## config.mk

```make
export PLATFORM = asap7
export DESIGN_NAME = drop_sequencer
export DESIGN_NICKNAME = d
export VERILOG_FILES = /design/src/rtl/drop_pkg.sv /design/src/rtl/drop_timer.sv /design/src/rtl/drop_sequencer.sv
export SDC_FILE = /design/constraint.sdc
export NUM_CORES = 1
export LEC_CHECK = 0
export BUFFER_PORTS_ARGS = -buffer_cell BUFx2_ASAP7_75t_R
export CAP_MARGIN = 5
export CORE_MARGIN = 0.75
export CORE_UTILIZATION = 45
export CORNER = BC
export DETAILED_ROUTE_END_ITERATION = 6
export PLACE_DENSITY = 0.72
export SLEW_MARGIN = 20
export SYNTH_ARGS = -nofsm -noshare
export SYNTH_HDL_FRONTEND = slang
export SYNTH_SLANG_ARGS = --single-unit
```

## constraint.sdc

```tcl
# times in ps, capacitances in fF
create_clock -name clk -period 260 [get_ports clk]
set_input_delay 78 -clock clk [delete_from_list [all_inputs] [get_ports clk]]
set_output_delay 78 -clock clk [all_outputs]
set_load 5 [all_outputs]
```

## src/rtl/drop_pkg.sv

```systemverilog
// Shared definitions for the baggage-drop sequencer: FSM state encodings,
// result codes and the timer width helper.
package drop_pkg;

    typedef enum logic [2:0] {
        ST_IDLE     = 3'd0,
        ST_EVAL     = 3'd1,
        ST_RELEASE  = 3'd2,
        ST_COOLDOWN = 3'd3,
        ST_FINISH   = 3'd4
    } state_e;

    typedef enum logic [2:0] {
        RES_NONE    = 3'd0,
        RES_DROP    = 3'd1,
        RES_HOT     = 3'd2,
        RES_COLD    = 3'd3,
        RES_EMPTY   = 3'd4,
        RES_ABORTED = 3'd5
    } result_e;

    // Width needed to hold the longer of the two phase lengths, plus one bit.
    function automatic int tmr_width(input int rel_cycles, input int cool_cycles);
        int longest;
        if (rel_cycles > cool_cycles) begin
            longest = rel_cycles;
        end else begin
            longest = cool_cycles;
        end
        return $clog2(longest) + 1;
    endfunction

endpackage

```

## src/rtl/drop_timer.sv

```systemverilog
// Loadable down-counter with a zero flag; shared by the RELEASE and COOLDOWN
// phases of the drop sequencer.
module drop_timer #(
    parameter int W = 4
) (
    input  logic         clk,
    input  logic         rst,
    input  logic         load,
    input  logic [W-1:0] load_val,
    output logic         zero
);

    logic [W-1:0] count_r;

    // Load has priority; otherwise count down and park at zero.
    always_ff @(posedge clk or posedge rst) begin
        if (rst) begin
            count_r <= {W{1'b0}};
        end else if (load) begin
            count_r <= load_val;
        end else if (count_r != {W{1'b0}}) begin
            count_r <= count_r - W'(1);
        end else begin
            count_r <= count_r;
        end
    end

    assign zero = (count_r == {W{1'b0}});

endmodule

```

## src/rtl/drop_sequencer.sv

```systemverilog
// Sequences one baggage-drop attempt: freezes sensor inputs for the external
// display_and_drop datapath, pulses the release actuator, then cools down.
module drop_sequencer
    import drop_pkg::*;
#(
    parameter int RELEASE_CYCLES  = 4,
    parameter int COOLDOWN_CYCLES = 8,
    parameter int MAX_DROPS       = 15,
    parameter int CNT_W           = 4
) (
    input  logic             clk,
    input  logic             rst,
    input  logic             req,
    input  logic             reload,
    input  logic             abort,
    input  logic [15:0]      t_act,
    input  logic [15:0]      t_lim,
    input  logic             drop_en,
    input  logic             drop_activated,
    output logic [15:0]      t_act_q,
    output logic [15:0]      t_lim_q,
    output logic             drop_en_q,
    output logic             release_pulse,
    output logic             busy,
    output logic             done,
    output logic [2:0]       result,
    output logic [CNT_W-1:0] drop_count
);

    localparam int TMR_W = tmr_width(RELEASE_CYCLES, COOLDOWN_CYCLES);

    state_e             state_r;
    state_e             state_nxt_s;
    logic [2:0]         result_r;
    logic [2:0]         result_nxt_s;
    logic [CNT_W-1:0]   count_r;
    logic [CNT_W-1:0]   count_nxt_s;
    logic [15:0]        t_act_r;
    logic [15:0]        t_lim_r;
    logic               drop_en_r;
    logic               release_r;
    logic               busy_r;
    logic               done_r;
    logic               latch_s;
    logic               tmr_load_s;
    logic [TMR_W-1:0]   tmr_val_s;
    logic               tmr_zero_s;

    function automatic logic [CNT_W-1:0] sat_inc(input logic [CNT_W-1:0] v);
        if (v >= CNT_W'(MAX_DROPS)) begin
            return v;
        end else begin
            return v + CNT_W'(1);
        end
    endfunction

    drop_timer #(
        .W(TMR_W)
    ) u_timer (
        .clk      (clk),
        .rst      (rst),
        .load     (tmr_load_s),
        .load_val (tmr_val_s),
        .zero     (tmr_zero_s)
    );

    // Next-state, result, counter and timer-load decisions.
    always_comb begin
        state_nxt_s  = state_r;
        result_nxt_s = result_r;
        count_nxt_s  = count_r;
        latch_s      = 1'b0;
        tmr_load_s   = 1'b0;
        tmr_val_s    = {TMR_W{1'b0}};
        case (state_r)
            ST_IDLE: begin
                if (reload) begin
                    count_nxt_s = {CNT_W{1'b0}};
                end else if (req) begin
                    latch_s      = 1'b1;
                    result_nxt_s = RES_NONE;
                    state_nxt_s  = ST_EVAL;
                end else begin
                    state_nxt_s = ST_IDLE;
                end
            end
            ST_EVAL: begin
                if (count_r == CNT_W'(MAX_DROPS)) begin
                    result_nxt_s = RES_EMPTY;
                    state_nxt_s  = ST_FINISH;
                end else if (drop_activated) begin
                    count_nxt_s = sat_inc(count_r);
                    tmr_load_s  = 1'b1;
                    tmr_val_s   = TMR_W'(RELEASE_CYCLES - 1);
                    state_nxt_s = ST_RELEASE;
                end else begin
                    result_nxt_s = drop_en_r ? RES_HOT : RES_COLD;
                    state_nxt_s  = ST_FINISH;
                end
            end
            ST_RELEASE: begin
                // Abort wins even in the last release cycle.
                if (abort) begin
                    result_nxt_s = RES_ABORTED;
                    tmr_load_s   = 1'b1;
                    tmr_val_s    = TMR_W'(COOLDOWN_CYCLES - 1);
                    state_nxt_s  = ST_COOLDOWN;
                end else if (tmr_zero_s) begin
                    result_nxt_s = RES_DROP;
                    tmr_load_s   = 1'b1;
                    tmr_val_s    = TMR_W'(COOLDOWN_CYCLES - 1);
                    state_nxt_s  = ST_COOLDOWN;
                end else begin
                    state_nxt_s = ST_RELEASE;
                end
            end
            ST_COOLDOWN: begin
                if (tmr_zero_s) begin
                    state_nxt_s = ST_FINISH;
                end else begin
                    state_nxt_s = ST_COOLDOWN;
                end
            end
            ST_FINISH: begin
                state_nxt_s = ST_IDLE;
            end
            default: begin
                state_nxt_s = ST_IDLE;
            end
        endcase
    end

    // State, frozen sensor values and registered outputs derived from next state.
    always_ff @(posedge clk or posedge rst) begin
        if (rst) begin
            state_r   <= ST_IDLE;
            result_r  <= RES_NONE;
            count_r   <= {CNT_W{1'b0}};
            t_act_r   <= 16'd0;
            t_lim_r   <= 16'd0;
            drop_en_r <= 1'b0;
            release_r <= 1'b0;
            busy_r    <= 1'b0;
            done_r    <= 1'b0;
        end else begin
            state_r   <= state_nxt_s;
            result_r  <= result_nxt_s;
            count_r   <= count_nxt_s;
            release_r <= (state_nxt_s == ST_RELEASE);
            busy_r    <= (state_nxt_s != ST_IDLE);
            done_r    <= (state_nxt_s == ST_FINISH);
            if (latch_s) begin
                t_act_r   <= t_act;
                t_lim_r   <= t_lim;
                drop_en_r <= drop_en;
            end else begin
                t_act_r   <= t_act_r;
                t_lim_r   <= t_lim_r;
                drop_en_r <= drop_en_r;
            end
        end
    end

    assign t_act_q       = t_act_r;
    assign t_lim_q       = t_lim_r;
    assign drop_en_q     = drop_en_r;
    assign release_pulse = release_r;
    assign busy          = busy_r;
    assign done          = done_r;
    assign result        = result_r;
    assign drop_count    = count_r;

endmodule

```

Word level (Yosys, flattened, before mapping):

Index checks and enable logic that the tools add are counted.

* output and inout bits: 43
* input port bits: 39
* register bits: 50

* equality and inequality tests: 14
* order comparisons: 1
* reductions and logical operators: 9
* add/sub/neg operators: 2
* multiplexer cells: 36

Operators with widths (count)
* $mux 3: 12
* $mux 4: 6
* $ne 2x2->1 const B: 6
* $pmux 3 s4: 1
* $mux 1: 11
* $reduce_and 5->1: 2
* $eq 3x2->1 const B: 3
* $pmux 3 s3: 1
* $pmux 4 s2: 1
* $ne 3x3->1 const B: 2
* $pmux 3 s2: 1
* $reduce_bool 3->1: 2
* $add 4x1->4 const B: 1
* $eq 4x4->1 const B: 1
* $ge 4x4->1 const B: 1
* $logic_not 4->1: 1
* $mux 2: 2
* $reduce_bool 2->1: 2
* $reduce_bool 4->1: 1
* $sub 4x1->4 const B: 1
* $eq 3x1->1 const B: 1
* $eq 3x3->1 const B: 1
* $logic_not 3->1: 1
* $pmux 1 s2: 1

Depth between registers and ports, before layout:

* depth in word-level cells: 5
* depth in mapped cells: 7

By module:

Synthesis repeated with hierarchy kept, for this count alone.

* cells, all modules: 241
* area total of the unflattened synthesis: 34.934 sq um

By module, submodules not included
* drop_sequencer: area each 31.682 sq um, seq. area each 17.059 sq um, cells an instance 218, instances 1
* drop_timer: area each 3.251 sq um, seq. area each 1.516 sq um, cells an instance 23, instances 1

Worst setup path after synthesis:

OpenSTA, ideal clock, no wires.

* kind: register -> register
* from: reg count_r[0] (netlist: drop_count[0])
* to: reg result_r[2] (netlist: result[2])
* setup time: 5.9 ps
* arrival time: 194.0 ps
* data required time: 254.1 ps
* buffers on the path: 1
* path slack: 60.1 ps
* period minus slack after synthesis: 199.9 ps
* stages on the path, launching flop included: 7
* path through: DFFASRHQNx1 -> OR4x2 -> AND5x2 -> AO21x1 -> BUFx6f -> AO21x2 -> AO222x2

* longest elaborated chain between the ends: 3
* elaborated cells on any way between the ends: 5
* classes of those cells: eq/ne: 2; mux: 2; reduce/logical: 1

RTL lines
* from (decl): RTL line drop_sequencer.sv:36 `logic [CNT_W-1:0] count_r;`
* from (signal assigned): RTL line drop_sequencer.sv:138 `count_r <= {CNT_W{1'b0}};`
* from (signal assigned): RTL line drop_sequencer.sv:148 `count_r <= count_nxt_s;`
* $eq 4x4->1 (*): RTL line drop_sequencer.sv:88 `if (count_r == CNT_W'(MAX_DROPS)) begin`
* $ne 3x3->1 (no line) / $mux 3 (equally long branches)
* $reduce_and 5->1 (no line) / $pmux 3 s3 (equally long branches)
* to (signal assigned): RTL line drop_sequencer.sv:147 `result_r <= result_nxt_s;`
* to (decl): RTL line drop_sequencer.sv:34 `logic [2:0] result_r;`

Mark *: on every way between the ends. The rest lies on a longest branch, timed or not.
A chain may end at the register's enable or synchronous reset.

Final worst setup path:

* from: reg done_r (netlist: done)
* to: out done

RTL lines
* from (decl): RTL line drop_sequencer.sv:43 `logic done_r;`
* from (signal assigned): RTL line drop_sequencer.sv:151 `done_r <= (state_nxt_s == ST_FINISH);`
* to (decl): RTL line drop_sequencer.sv:25 `output logic done,`

No word-level cell between the ends.

==> metrics.cfg <==
[status]
status=finished clean

[synth]
synth-seq-cells=49
syn_avg_cell_area_um2=0.145
synthTopCellsByArea=DFFASRHQNx1 55%, OA21x2 10%, OR2x2 9.3%
synth_top_cell_area_share=0.546
synthArstFlopShare=1.00
synthTopCellsByCount=53 x INVx1, 49 x DFFASRHQNx1, 36 x OR2x2, 35 x OA21x2, 10 x AO21x1
yosys.area.top_type=DFFASRHQNx1
synthCells=234
yosysUniqueCellTypes=26
synthesis.area_um2=34.0
synth-main-ff-cell=DFFASRHQNx1
ys_seq_area_frac=0.546
ys_warn_count=1
synth.most_common_cell=INVx1

[timing]
finalMaxSlewViolations=0
max_freq_mhz=4490
hold_viol_final=0
finalCritPeriodShare=0.857
finalClockSkew_ps=4.28
final-setup-viol-count=0
slew_headroom=0.666
setup_tns_ps=0
rsz0062_at_grt=false
min_period_ps=223
tightest_slew_ps=107

[detailed_routing]
route.vias.total=2439
m3_length_um=277
postRouteAntennaNets=0
drt-initial-drc-count=47
drt-total-wl_um=627
dr.pass1.iters=2
m2Wirelength_um=239
wl_per_cell_um=1.47
vias_per_cell=5.71
wl_m4_um=80
drc=0

[clock_network]
clock-sinks=49
ctsHoldBuffers=0
cts_buffer_depth=2
cts_root_buf=BUFx2
h-tree-depth=2
cts_buffers=5
path_clk_slew_ps=33
cts_tree=built
cts_setup_buffers=0
clk_latency_ps=42
cts_resized=0

[setup_path]
regToRegStartpoint=drop_count[3]
crit_required_ps=182
cp-start-kind=flip-flop
critPathCaptureType=primary output
rrSetupSlack_ps=50
path_class=reg -> out
cp_max_fo=10
rr_endpoint=result[2]
reg2reg_depth=5
arrival_ps=145

[min_path]
min_path_cells=1
min_path_type=reg -> reg
hp-start=result[0]
whs_endpoint=result[0]

[floorplanning]
placementRows=31
num_io_pins=82
fp.dieH_um=10.2
core-area_um2=72.3
dieArea_um2=104
dieWidth_um=10.2
start_util=0.471

[global_routing]
grt_max_degree=50
grt_pass1_wl_um=1010
grt_pass1_vias=2375
grt-ovfl-total=0
grt_usage=0.0762

[power]
ir_drop_v=0.00646
power_mw=1.54
powerDensity_nw_per_um2=34900
leakage_nw=21.6

[placed_design]
placed_area_um2=43.4
place.gp.congestion=0.537
dpl.hpwl_um=472
io_buffers=81

[cells_and_area]
diodes=0
fin_nets=403
syn2layout_area_growth_pct=30.0
drive_above_1_share=0.482
fin_area_um2=44.2

[job]
drv_cap=0

sequential cells by signal, indices dropped and copies added, names as in the netlist:
signal	count
busy	1
done	1
drop_count	4
drop_en_q	1
release_pulse	1
result	3
state_r	2
t_act_q	16
t_lim_q	16
u_timer.count_r	4
worst max-delay path, cell delays in order, from the launching register on:
cell	delay [ps]
DFFASRHQNx1	69
INVx1	13
BUFx2	21
kinds of logic (layout without fill, tap and decap cells):
group                  after synthesis  count (layout)  synth area share
buffers and inverters               63             146            0.0925
AND/OR/NAND/NOR                     62              62             0.172
AO/OA/AOI/OAI                       59              59             0.188
flip-flops                          49              49             0.546
other                                1              49           0.00129
how the worst max path moves through the flow:
stage | endpoint | startpoint
floorplan | result[2] | drop_count[0]
CTS | done | done
finish | done | done
global route | done | done
global placement | result[2] | drop_activated
detailed placement | result[2] | drop_activated
power by group:
group,leakage [nW],switching [mW],internal [mW],total [mW]
clock network,0.680,0.0928,0.0734,0.166
logic,15.1,0.475,0.355,0.830
registers,5.81,0.0711,0.477,0.548
metrics by stage:
step           utilization  setup slack (ps)  hold WS, ps  std cells
6_report             0.612              37.1         39.5        427
4_1_cts              0.612              36.4         39.7        427
3_5_place_dp         0.600              49.0         39.4        419
2_1_floorplan            -              60.1         38.1        282
3_3_place_gp         0.600              51.6         40.2        419
5_1_grt              0.612              29.6         40.8        427
cells in the final DEF (no fill, tap or decap), types with 2 or more instances in the layout:
cell type	netlist	layout
NOR2x1	2	2
BUFx3	2	4
NAND2x1	3	3
OAI21x1	3	3
OA21x2	35	35
TIEHIx1	1	49
BUFx2	7	86
AND3x1	6	6
AND2x2	4	4
OR3x1	2	2
AOI21x1	5	5
AOI211x1	3	3
INVx1	53	53
DFFASRHQNx1	49	49
OR2x2	36	36
AND4x2	2	2
AO21x1	10	10
AND4x1	3	3
layer usage:
metal | vias to the layer above | GRT usage | part of all wire
M5 | 0 | 0.0286 | 0.048
M6 | 0 | 0 | 0
M4 | 41 | 0.0311 | 0.13
M2 | 1281 | 0.174 | 0.38
M1 | 938 | - | -
M3 | 179 | 0.143 | 0.44
M7 | - | 0 | 0
layout make-up:
| type | instances | area (um2) |
|---|---|---|
| clock buffers | 7 | 0.773 |
| clock inverters | 1 | 0.102 |
| fillers | 408 | 28.1 |
| inverters | 53 | 2.32 |
| multi-input cells | 121 | 12.3 |
| flip-flops and latches | 49 | 18.6 |
| well taps | 62 | 1.81 |
| tie cells | 49 | 2.14 |
| repair buffers | 85 | 6.25 |
Power figures use the tool's default switching activity.
